### src/rtl/flp_div_pkg.sv
// Shared types and constants for the floating-point divider arbitration controller.
package flp_div_pkg;

    localparam int unsigned FP_W = 32;
    localparam logic [FP_W-1:0] FP_QNAN = 32'h7FC0_0000;

    typedef enum logic [1:0] {
        IDLE,
        LOAD,
        RUN,
        RESP
    } state_e;

    // Index width for n items, never narrower than one bit.
    function automatic int unsigned ptr_w(input int unsigned n);
        if (n <= 1) begin
            return 1;
        end
        return int'($clog2(n));
    endfunction

endpackage

### src/rtl/rr_arbiter.sv
// Combinational round-robin arbiter: first request at or after ptr_i, wrapping modulo NREQ.
module rr_arbiter
    import flp_div_pkg::*;
#(
    parameter int unsigned NREQ = 4
) (
    input  logic [NREQ-1:0]           req_i,
    input  logic [ptr_w(NREQ)-1:0]    ptr_i,
    output logic [NREQ-1:0]           gnt_o,
    output logic [ptr_w(NREQ)-1:0]    gnt_idx_o
);

    localparam int unsigned PW = ptr_w(NREQ);
    localparam int unsigned EW = PW + 1;

    logic [EW-1:0] idx;
    logic          found;

    always_comb begin
        gnt_o     = '0;
        gnt_idx_o = '0;
        found     = 1'b0;
        idx       = '0;
        for (int unsigned i = 0; i < NREQ; i++) begin
            idx = EW'(ptr_i) + EW'(i);
            if (idx >= EW'(NREQ)) begin
                idx = idx - EW'(NREQ);
            end
            if (!found && req_i[idx[PW-1:0]]) begin
                found                = 1'b1;
                gnt_o[idx[PW-1:0]]   = 1'b1;
                gnt_idx_o            = idx[PW-1:0];
            end
        end
    end

endmodule

### src/rtl/flp_div_arbiter.sv
// Shares one sequential FP divider among NREQ requesters: round-robin grant,
// load/run sequencing, watchdog abort, and valid/ready result return.
module flp_div_arbiter
    import flp_div_pkg::*;
#(
    parameter int unsigned NREQ    = 4,
    parameter int unsigned MAX_CYC = 64
) (
    input  logic                   clk,
    input  logic                   rst,
    input  logic [NREQ-1:0]        req_valid,
    input  logic [FP_W*NREQ-1:0]   req_a,
    input  logic [FP_W*NREQ-1:0]   req_b,
    output logic [NREQ-1:0]        req_ready,
    output logic [NREQ-1:0]        resp_valid,
    output logic [FP_W-1:0]        resp_q,
    output logic                   resp_err,
    input  logic [NREQ-1:0]        resp_ready,
    output logic                   div_rst,
    output logic [FP_W-1:0]        div_a,
    output logic [FP_W-1:0]        div_b,
    input  logic [FP_W-1:0]        div_q,
    input  logic                   div_done
);

    localparam int unsigned PW = ptr_w(NREQ);
    localparam int unsigned CW = ptr_w(MAX_CYC);

    state_e            state_q, state_d;
    logic [PW-1:0]     rr_ptr_q, rr_ptr_d;
    logic [PW-1:0]     gidx_q, gidx_d;
    logic [NREQ-1:0]   goh_q, goh_d;
    logic [CW-1:0]     cnt_q, cnt_d;
    logic [FP_W-1:0]   div_a_q, div_a_d;
    logic [FP_W-1:0]   div_b_q, div_b_d;
    logic [FP_W-1:0]   quot_q, quot_d;
    logic              err_q, err_d;
    logic [NREQ-1:0]   resp_vld_q, resp_vld_d;
    logic              div_rst_q, div_rst_d;

    logic [NREQ-1:0]   gnt_oh;
    logic [PW-1:0]     gnt_idx;
    logic [FP_W-1:0]   sel_a, sel_b;
    logic [PW-1:0]     ptr_next;

    rr_arbiter #(
        .NREQ(NREQ)
    ) u_arb (
        .req_i     (req_valid),
        .ptr_i     (rr_ptr_q),
        .gnt_o     (gnt_oh),
        .gnt_idx_o (gnt_idx)
    );

    // Operand mux for the current arbitration winner.
    always_comb begin
        sel_a = '0;
        sel_b = '0;
        for (int unsigned i = 0; i < NREQ; i++) begin
            if (gnt_oh[i]) begin
                sel_a = req_a[i*FP_W +: FP_W];
                sel_b = req_b[i*FP_W +: FP_W];
            end
        end
    end

    assign ptr_next = (gidx_q == PW'(NREQ - 1)) ? '0 : gidx_q + PW'(1);

    always_comb begin
        state_d    = state_q;
        rr_ptr_d   = rr_ptr_q;
        gidx_d     = gidx_q;
        goh_d      = goh_q;
        cnt_d      = cnt_q;
        div_a_d    = div_a_q;
        div_b_d    = div_b_q;
        quot_d     = quot_q;
        err_d      = err_q;
        resp_vld_d = '0;
        div_rst_d  = 1'b1;
        case (state_q)
            IDLE: begin
                if (|req_valid) begin
                    gidx_d  = gnt_idx;
                    goh_d   = gnt_oh;
                    div_a_d = sel_a;
                    div_b_d = sel_b;
                    state_d = LOAD;
                end
            end
            LOAD: begin
                cnt_d   = '0;
                state_d = RUN;
            end
            RUN: begin
                cnt_d = cnt_q + CW'(1);
                // A done seen in the first RUN cycle may be left over from the previous op.
                if ((cnt_q != '0) && div_done) begin
                    quot_d  = div_q;
                    err_d   = 1'b0;
                    state_d = RESP;
                end else if (cnt_q == CW'(MAX_CYC - 1)) begin
                    quot_d  = FP_QNAN;
                    err_d   = 1'b1;
                    state_d = RESP;
                end
            end
            RESP: begin
                if (|(resp_ready & goh_q)) begin
                    rr_ptr_d = ptr_next;
                    state_d  = IDLE;
                end
            end
            default: state_d = IDLE;
        endcase
        div_rst_d  = (state_d != RUN);
        resp_vld_d = (state_d == RESP) ? goh_d : '0;
    end

    always_ff @(posedge clk) begin
        if (!rst) begin
            state_q    <= IDLE;
            rr_ptr_q   <= '0;
            gidx_q     <= '0;
            goh_q      <= '0;
            cnt_q      <= '0;
            div_a_q    <= '0;
            div_b_q    <= '0;
            quot_q     <= '0;
            err_q      <= 1'b0;
            resp_vld_q <= '0;
            div_rst_q  <= 1'b1;
        end else begin
            state_q    <= state_d;
            rr_ptr_q   <= rr_ptr_d;
            gidx_q     <= gidx_d;
            goh_q      <= goh_d;
            cnt_q      <= cnt_d;
            div_a_q    <= div_a_d;
            div_b_q    <= div_b_d;
            quot_q     <= quot_d;
            err_q      <= err_d;
            resp_vld_q <= resp_vld_d;
            div_rst_q  <= div_rst_d;
        end
    end

    // Operand accept is combinational so the requester sees it in the grant cycle.
    assign req_ready  = ((state_q == IDLE) && rst) ? gnt_oh : '0;
    assign resp_valid = resp_vld_q;
    assign resp_q     = quot_q;
    assign resp_err   = err_q;
    assign div_rst    = div_rst_q;
    assign div_a      = div_a_q;
    assign div_b      = div_b_q;

endmodule

### config.mk
export PLATFORM = ihp-sg13g2
export DESIGN_NAME = flp_div_arbiter
export DESIGN_NICKNAME = d
export VERILOG_FILES = /design/src/rtl/flp_div_pkg.sv /design/src/rtl/rr_arbiter.sv /design/src/rtl/flp_div_arbiter.sv
export SDC_FILE = /design/constraint.sdc
export NUM_CORES = 1
export LEC_CHECK = 0
export BUFFER_PORTS_ARGS = -buffer_cell sg13g2_buf_4
export CORE_AREA = 18 18 173 176
export CTS_BUF_LIST = sg13g2_buf_8
export CTS_CLUSTER_SIZE = 5
export DETAILED_ROUTE_END_ITERATION = 6
export DIE_AREA = 0 0 191 194
export PLACE_DENSITY = 0.95
export RECOVER_POWER = 50
export SYNTH_ARGS = -nofsm -noshare
export SYNTH_HDL_FRONTEND = slang
export SYNTH_SLANG_ARGS = --single-unit
### constraint.sdc
create_clock -name clk -period 2.23 [get_ports clk]
set_input_delay 0.223 -clock clk [delete_from_list [all_inputs] [get_ports clk]]
set_output_delay 0.223 -clock clk [all_outputs]
set_load 0.02 [all_outputs]
# Yosys cells after proc, flatten, opt, wreduce, memory -nomap -nowiden

Index checks and enable logic that the tools add are counted.

Register bits after elaboration: 118
Output and inout port bits: 106
Input port bits: 299

Muxes and demuxes: 53
Equal/unequal tests: 7
Add/sub/neg operators: 9
Reductions and logical operators: 22
Magnitude comparators: 12
Bitwise operators: 4

Operator list:

| operator            | number |
|---|---|
| $mux 32             | 10 |
| $mux 4              | 7 |
| $mux 2              | 13 |
| $mux 1              | 13 |
| $lt 2x3->1 const B  | 4 |
| $or 4x4->4          | 3 |
| $pmux 6 s2          | 1 |
| $ge 3x3->1 const B  | 3 |
| $logic_and 1x1->1   | 9 |
| $bmux 1 s2          | 4 |
| $demux 1 s2         | 4 |
| $eq 2x2->1 const B  | 4 |
| $ge 2x1->1 const B  | 4 |
| $pmux 2 s4          | 1 |
| $reduce_and 2->1    | 4 |
| $reduce_or 4->1     | 2 |
| $sub 2x1->2 const B | 4 |
| $add 2x2->3 const B | 2 |
| $add 6x1->6 const B | 1 |
| $eq 6x6->1 const B  | 1 |
| $reduce_bool 6->1   | 1 |
| $and 4x4->4         | 1 |
| $reduce_bool 2->1   | 2 |
| $add 2x1->3 const B | 1 |
| other kinds (6)     | 8 |

# Longest topological paths before layout

Gate-level depths: netlist of run 1.

Depth in word-level cells: 18
Gate-level depth with buffers: 9

# Hierarchy

A second synthesis of run 1 with hierarchy kept.

Cells, all modules: 817
Area total of the unflattened synthesis: 12640.7 um^2

By module, submodules not included:

| module          | area each (um^2) | cells each | times used |
|---|---|---|---|
| flp_div_arbiter | 12328.7          | 787        | 1 |
| rr_arbiter      | 312.0            | 30         | 1 |

# Worst setup path before layout of run 1

No wires, ideal clock.

Path type: in2out
From: in req_valid[3]
To: out req_ready[0]
Arrival: 1.060 ns
Slack: 0.947 ns
Stages on the path: 9
Cell sequence: buf_4 > or2_1 > a21oi_1 > or2_1 > buf_2 > buf_4 > buf_2 > nand2_1 > nor2_1

Word-level cells in the longest chain between the ends: 13
Elaborated cells on any way between the ends: 25
Classes of those cells: mux: 16; bitwise: 3; reduce/logical: 6

RTL lines:

| what                         | line                   | text |
|---|---|---|
| from (decl)                  | flp_div_arbiter.sv:11  | `input logic [NREQ-1:0] req_valid,` |
| $bmux 1 s2                   | rr_arbiter.sv:29       | `if (!found && req_i[idx[PW-1:0]]) begin` |
| $mux 1 (implied by the code) | rr_arbiter.sv:29       |  |
| $mux 1                       | rr_arbiter.sv:29       |  |
| $logic_not 1->1              | rr_arbiter.sv:29       |  |
| $logic_and 1x1->1            | rr_arbiter.sv:29       |  |
| $mux 1                       | rr_arbiter.sv:29       |  |
| $logic_not 1->1              | rr_arbiter.sv:29       |  |
| $logic_and 1x1->1            | rr_arbiter.sv:29       |  |
| $mux 1                       | rr_arbiter.sv:29       |  |
| $logic_not 1->1              | rr_arbiter.sv:29       |  |
| $logic_and 1x1->1            | rr_arbiter.sv:29       |  |
| $mux 4 (*)                   | rr_arbiter.sv:29       |  |
| $mux 4 (*)                   | flp_div_arbiter.sv:149 | `assign req_ready = ((state_q == IDLE) && rst) ? gnt_oh : '0;` |
| to (decl)                    | flp_div_arbiter.sv:14  | `output logic [NREQ-1:0] req_ready,` |

Every way passes the cells marked *; elsewhere a longest branch is shown, timed or not. The select of a mux whose other input is x is not followed.

# Worst setup path in the final report of run 1

From: reg state_q[1]
To: reg div_a_q[25], in the netlist div_a[25]

Word-level cells in the longest chain between the ends: 2

RTL lines:

| what                       | line                   | text |
|---|---|---|
| from (decl)                | flp_div_arbiter.sv:29  | `state_e state_q, state_d;` |
| from (signal assigned)     | flp_div_arbiter.sv:134 | `state_q <= state_d;` |
| $logic_not 2->1            | flp_div_arbiter.sv:81  | `case (state_q)` |
| $reduce_and 2->1 (no line) | -                      |  |
| to (signal assigned)       | flp_div_arbiter.sv:139 | `div_a_q <= div_a_d;` |
| to (decl)                  | flp_div_arbiter.sv:34  | `logic [FP_W-1:0] div_a_q, div_a_d;` |

No other way between the ends.
A chain may end at the register's enable or synchronous reset.

==> run metrics, run 1 <==
Hold Buf Count CTS=0; Worst Reg-to-Reg Cells=7; Critical Setup Path Class=reg -> reg; CTS buffer count=49; number of synthesized register bits=roughly 120; ratio of cells with drive above 1 in the final layout=0.2675; Synth cell types=31; total of endpoints with negative setup slack in the final report=0; main flop type after synthesis=dfrbpq_1; top cells by area in the synthesized netlist=dfrbpq_1, a221oi_1, a21oi_1; clock transition time at the flip-flop clock pins of the worst setup and hold paths=0.02 ns; aggregate global-route resource usage=0.1695; core area=23950 um^2; kind of launch point of the worst setup path=register; post-cts gate resize count=0; vias in the first global route=8510; row count=41; slew at the pin closest to its max-slew limit=approximately 0.40 ns; combined area of all synthesized cells=12190 um^2; violations in the final reports=max-fanout violations; Final Wtd Congestion=0.6827; tap cell count=0; leakage power=between 400 and 500 nW; clock root buffer=buf_8; area share of the largest cell type after synthesis=0.4744; pins over their fanout limit=1; Worst EP required=2.39 ns; wire length of the first global-routing pass=68510 um; DRC violation count after routing=0; n_diodes=0; total of max-cap violations=0; width of the die=between 150 and 200 um; outcome=finished, violations left; hold-critical path depth=3; number of port buffers=404; Critical Path End Type=register; routed vias=about 8800; clock tree from TritonCTS=built; Clock Skew=0.01281 ns; highest attainable clock frequency=between 0.5 and 0.6 GHz; DRT Wirelength=47710 um; router iterations before antenna repair=5; overall die height=194 um; count of warnings emitted by yosys=1; top post-synthesis cells by count=dfrbpq_1, a21oi_1, o21ai_1; setup total negative slack=0 ns; # Post-CTS Setup Buffers=0; relative slew slack=0.8412; CTS H-Tree Depth=5; half-perimeter wire length after detailed placement=37460 um; areal power density over the cells=353.4 nW/um^2; total count of max-transition violations in the final report=0; Die Area=roughly 37000 um^2; Tightest Hold Check Type=in -> reg; Worst EP arrival=around 1.9 ns; overall overflow remaining after global route=0; Final #Nets=roughly 1700; number of failing hold endpoints at the final stage=0; area leader, netlist=dfrbpq_1; Final Cycle Share=0.7824; Via-to-Cell Ratio=6.455; Ports=405; Pwr Total=6.795 mW; clock sinks=118; most frequent cell after synthesis=dfrbpq_1; Seq/Total Area, Yosys=0.4744; number of antenna violations at the first check in global routing=0; post-route ant nets=0; Worst IR Drop VDD=7781 uV; pin count of the biggest net entering global routing=17; clock insertion delay at the later pin of the skew report=0.30 ns; average cell area after synthesis=16.12 um^2; wire per inst=35.05 um; unrepaired setup endpoints after global routing=false; starting utilization of the core area=0.5088; Tmin final=1.745 ns; post-synthesis instance total=756; number of DRC markers after the initial detailed-route iteration=850; area delta synth->final=57.75%; maximum fanout encountered on the critical timing path=8; clock buffer depth=3
worst paths after layout:
kind / startpoint / end / slack [ns]
worst min register to register: resp_q[21]$_SDFFE_PN0P_ / resp_q[21]$_SDFFE_PN0P_ / 0.30
worst max-delay path: state_q[1]$_SDFF_PN0_ / div_a[25]$_SDFFE_PN0P_ / 0.49
worst min-delay path: div_q[2] / resp_q[2]$_SDFFE_PN0P_ / 0.11
worst max register to register: state_q[1]$_SDFF_PN0_ / div_a[25]$_SDFFE_PN0P_ / 0.49
layout make-up:
| type | instances | area (um^2) |
|---|---|---|
| inverter | 15 | 83.46 |
| clock inverter | 10 | 54.43 |
| fill | 872 | 4728 |
| timing repair buffer | 518 | 5964 |
| tie | 118 | 856.4 |
| multi-input combinational | 533 | 5331 |
| sequential | 118 | 5781 |
| clock buffer | 49 | 1156 |
cell families after synthesis:
| logic type | Yosys count | synth area share |
|---|---|---|
| AO/OA/AOI/OAI | 336 | 0.2927 |
| AND/OR/NAND/NOR | 192 | 0.1386 |
| flip-flops | 118 | 0.4744 |
| buffers and inverters | 104 | 0.08652 |
| multiplexers | 4 | 0.005956 |
| XOR/XNOR | 1 | 0.001191 |
| other | 1 | 0.0005956 |
metrics by stage:
step | setup WS [ns] | hold slack, ns | std cells | util | cell area, um^2
2_1_floorplan | 0.9468 | 0.3006 | 873 | - | 13040
3_3_place_gp | 0.6287 | 0.2785 | 1302 | 0.7836 | 18770
3_5_place_dp | 0.5079 | 0.2899 | 1302 | 0.7836 | 18770
4_1_cts | 0.4726 | 0.08480 | 1361 | 0.8341 | 19980
5_1_grt | 0.3464 | 0.06088 | 1361 | 0.8026 | 19230
6_report | 0.4853 | 0.1050 | 1361 | 0.8026 | 19230
metal layers:
metal | global-route usage | vias to the layer above | wire length [um]
Metal5 | 0.004549 | - | 593
Metal4 | 0.02334 | 47 | 4312
Metal3 | 0.2506 | 608 | 20240
Metal2 | 0.4231 | 4143 | 22560
Metal1 | - | 3987 | -
power by group:
part	switching (mW)	internal [mW]
registers	0.0802	3.13
clock network	0.778	1.62
logic	0.680	0.505
total	1.54	5.26
flip-flops by register name, indices dropped and copies added, names as in the netlist:
| register | count |
|---|---|
| goh_q | 4 |
| cnt_q | 6 |
| resp_err | 1 |
| rr_ptr_q | 2 |
| resp_q | 32 |
| div_a | 32 |
| gidx_q | 2 |
| div_rst | 1 |
| resp_valid | 4 |
| state_q | 2 |
| div_b | 32 |
worst max-delay path, stage by stage (launching register included):
cell and delay [ns]:
dfrbpq_1 0.20, nor2_1 0.20, nor2b_1 0.40, buf_2 0.24
buf_1 0.19, buf_1 0.17, o21ai_1 0.11, a21oi_1 0.10
cell usage in the layout, fill, tap and decap left out, types with 37 or more instances in the layout:
master    netlist  routed
and2_1         76      76
tiehi           1     118
a22oi_1        72      72
a21oi_1        97      97
dfrbpq_1      118     118
buf_8          12      49
buf_4          13     302
buf_1          45     209
nand2_1        37      37
a221oi_1       67      67
nand3_1        39      39
o21ai_1        94      94
Power figures use the tool's default switching activity.
==> run 2: changes to the inputs <==
--- a/config.mk
+++ b/config.mk
@@ -6,12 +6,12 @@
 export NUM_CORES = 1
 export LEC_CHECK = 0
 export BUFFER_PORTS_ARGS = -buffer_cell sg13g2_buf_4
-export CORE_AREA = 18 18 173 176
+export CORE_AREA = 18 18 188 191
 export CTS_BUF_LIST = sg13g2_buf_8
 export CTS_CLUSTER_SIZE = 5
 export DETAILED_ROUTE_END_ITERATION = 6
-export DIE_AREA = 0 0 191 194
-export PLACE_DENSITY = 0.95
+export DIE_AREA = 0 0 206 209
+export PLACE_DENSITY = 0.87
 export RECOVER_POWER = 50
 export SYNTH_ARGS = -nofsm -noshare
 export SYNTH_HDL_FRONTEND = slang
==> constraint.sdc (replaced) <==
create_clock -name clk -period 1.4 [get_ports clk]
set_input_delay 0.14 -clock clk [delete_from_list [all_inputs] [get_ports clk]]
set_output_delay 0.14 -clock clk [all_outputs]
set_load 0.02 [all_outputs]
==> run 2 against run 1 <==
  * The run ends with max-fanout violations, negative setup slack unresolved
  * Clock skew decreased by 0.0056 ns
  * Count of clock-buffer cells in the layout unchanged
  * Wire length decreased by 5.6%
  * First-iteration DRC count decreased by 26%
  * Power increased by 60%
  * Sequential power increased by 60%
  * Sequential share of layout area decreased by 1.1 points
  * Non-clock buffer count increased by 47
==> run metrics, run 2 (synthesized netlist as in run 1, its figures left out) <==
outcome=finished, violations left; violations in the final reports=max-fanout violations, negative setup slack; CTS H-Tree Depth=5 (unchanged); Die Area=43050 um^2 (+16%); CTS buffer count=49 (unchanged); Tightest Hold Check Type=in -> reg; Ports=405 (unchanged); starting utilization of the core area=0.4229 (-0.08593); relative slew slack=0.9026 (+0.06142); Critical Setup Path Class=reg -> out; number of antenna violations at the first check in global routing=0 (unchanged); Critical Path End Type=output pin; portion of total power attributed to combinational logic=0.180 (+0.006); Pwr Total=10.86 mW (+60%); delay of the slowest cell on the worst path=0.19 ns (-0.21 ns); Worst IR Drop VDD=17240 uV (+120%); clock network fraction of design power=0.348 (-0.004); tap cell count=0 (unchanged); Final #Nets=1699 (+2.8%); Worst Hold Margin=0.02064 ns (-0.08439 ns); clock root buffer=buf_8; clock sinks=118 (unchanged); total of endpoints with negative setup slack in the final report=11 (+11); setup total negative slack=-0.2632 ns (-0.2632 ns); number of port buffers=404 (unchanged); clock buffer depth=3 (unchanged); slew at the pin closest to its max-slew limit=0.2443 ns (-0.1540 ns); Cell Chain, Critical Path=and2_2, o21ai_1, buf_1, and3_1, buf_8, buf_16, and2_1, buf_8; global-route Metal4 utilization=0.007688 (-0.01566); Switching Power=2.402 mW (+56%); unrepaired setup endpoints after global routing=true; total of max-cap violations=0 (unchanged); core area=28820 um^2 (+20%); internal cell power=8.453 mW (+61%); commonest cells after routing, fill and taps aside=buf_4, buf_1, tiehi, dfrbpq_1, a21oi_1; highest attainable clock frequency=just under 0.7 GHz; wire length of the first global-routing pass=64840 um (-5.4%); sequential share of power=0.472 (about the same); kind of launch point of the worst setup path=register; cell with the most instances on the worst path=buf_8; half-perimeter wire length after detailed placement=36980 um (-1.3%); pin count of the biggest net entering global routing=17 (unchanged); most common library cell in the layout ignoring fill and taps=buf_4; Crit-path slowest cell=dfrbpq_2; routing usage on Metal2=0.3201 (-0.1030); area delta synth->final=64.05%; Via-to-Cell Ratio=5.937 (-8.0%); final non-filler cell area=19990 um^2 (+4.0%); wire per inst=31.99 um (-8.7%); post-route ant nets=0 (unchanged); leakage power=738.9 nW (+51%); Clock Skew=0.007245 ns (-0.005568 ns); number of failing hold endpoints at the final stage=0 (unchanged); Tmin final=1.477 ns; areal power density over the cells=543.0 nW/um^2 (+54%); vias in the first global route=8547 (+0.43%); Worst EP required=1.26 ns (-1.13 ns); Metal3 layer usage reported by global route=0.2239 (-0.02669); overall die height=209 um (+7.7%); standard cell area after detailed placement=19070 um^2 (+1.6%); number of DRC markers after the initial detailed-route iteration=630 (-26%); DRT Wirelength=45050 um (-5.6%); ratio of cells with drive above 1 in the final layout=0.2976 (+0.03013); post-layout worst setup margin=-0.07747 ns (-0.5627 ns); routed vias=8359 (-4.8%); layer with the highest usage after global routing=Metal2; clock transition time at the flip-flop clock pins of the worst setup and hold paths=0.02 ns (about the same); width of the die=206 um (+7.9%); Final Cycle Share=1.055; overall overflow remaining after global route=0 (unchanged); clock tree from TritonCTS=built; aggregate global-route resource usage=0.1355 (-0.03403); maximum fanout encountered on the critical timing path=6 (-2); Worst EP arrival=1.34 ns (-0.57 ns); clock insertion delay at the later pin of the skew report=0.30 ns (about the same); row count=45 (+9.8%); n_diodes=0 (unchanged); Sw Ratio=0.2213 (-0.005041); total count of max-transition violations in the final report=0 (unchanged); pins over their fanout limit=1 (unchanged); Final Wtd Congestion=0.6742 (-1.2%); total of fill cells in the finished design=1324 (+52%); DRC violation count after routing=0 (unchanged); router iterations before antenna repair=5 (unchanged)
## run 2: cell types whose count changed in the layout (fill, tap and decap cells not counted), moves of 2 or more
cell,before,now
nor2_2,2,4
dfrbpq_2,0,2
dfrbpq_1,118,116
nor2_1,16,14
buf_8,49,62
buf_4,302,316
buf_2,7,24
## run 2: critical path, delay by kind of cell, from the launching register on
| kind | cells | cell delay (ns) |
|---|---|---|
| AO/OA/AOI/OAI | 1 | 0.16 |
| buffers and inverters | 4 | 0.35 |
| flip-flops | 1 | 0.19 |
| AND/OR/NAND/NOR | 3 | 0.34 |
## run 2: power by group through the flow
| stage | registers (mW) | clock network [mW] | logic, mW |
|---|---|---|---|
| final | 5.12 | 3.78 | 1.95 |
| after CTS | 5.13 | 3.81 | 2.07 |
| after floorplan | 5.29 | 0 | 0.742 |
| after global routing | 5.14 | 3.99 | 2.10 |
| after global placement | 5.15 | 0 | 2.01 |
| after detailed placement | 5.16 | 0 | 2.04 |
## run 2: final timing paths
| path | from | end | slack (ns) | cells past startpoint |
|---|---|---|---|---|
| setup / recovery | rr_ptr_q[1]$_SDFFE_PN0P_ | req_ready[1] | -0.08 | 8 |
| hold / removal | div_q[0] | resp_q[0]$_SDFFE_PN0P_ | 0.02 | 3 |
| setup reg to reg | rr_ptr_q[1]$_SDFFE_PN0P_ | gidx_q[0]$_SDFFE_PN0P_ | -0.05 | 13 |
| hold reg to reg | resp_q[23]$_SDFFE_PN0P_ | resp_q[23]$_SDFFE_PN0P_ | 0.29 | 2 |
## run 2: final cells by class
class                   instances  area, um^2  area share
flip-flops and latches        118        5784      0.2893
inverters                      15       85.28    0.004265
repair buffers                565        6697      0.3350
tie cells                     118       856.4     0.04284
clock inverters                10       54.43    0.002723
clock buffers                  49        1156     0.05781
multi-input cells             533        5360      0.2681
## run 2: metrics by stage
step / worst slack (ns) / cells / util
2_1_floorplan: 0.2779 / 873 / -
3_3_place_gp: 0.09707 / 1326 / 0.6615
3_5_place_dp: 0.03619 / 1326 / 0.6615
4_1_cts: 0.005726 / 1398 / 0.7078
5_1_grt: -0.1229 / 1408 / 0.6937
6_report: -0.07747 / 1408 / 0.6937
## run 2: metal layers
metal | up-vias | routed length, um
Metal1 | 4087 | -
Metal2 | 3914 | 21540
Metal3 | 351 | 21100
Metal4 | 7 | 2360
Metal5 | - | 51
## run 2: what timing repair did
| item | in CTS | in global routing |
|---|---|---|
| endpoints found under the setup margin | 2 | 57 |
| pin swaps | 3 | 25 |
| hold buffers | 0 | 1 |
| setup buffers | 13 | 10 |
| gates resized for setup | 8 | 38 |
| endpoints found under the hold margin | 0 | 1 |
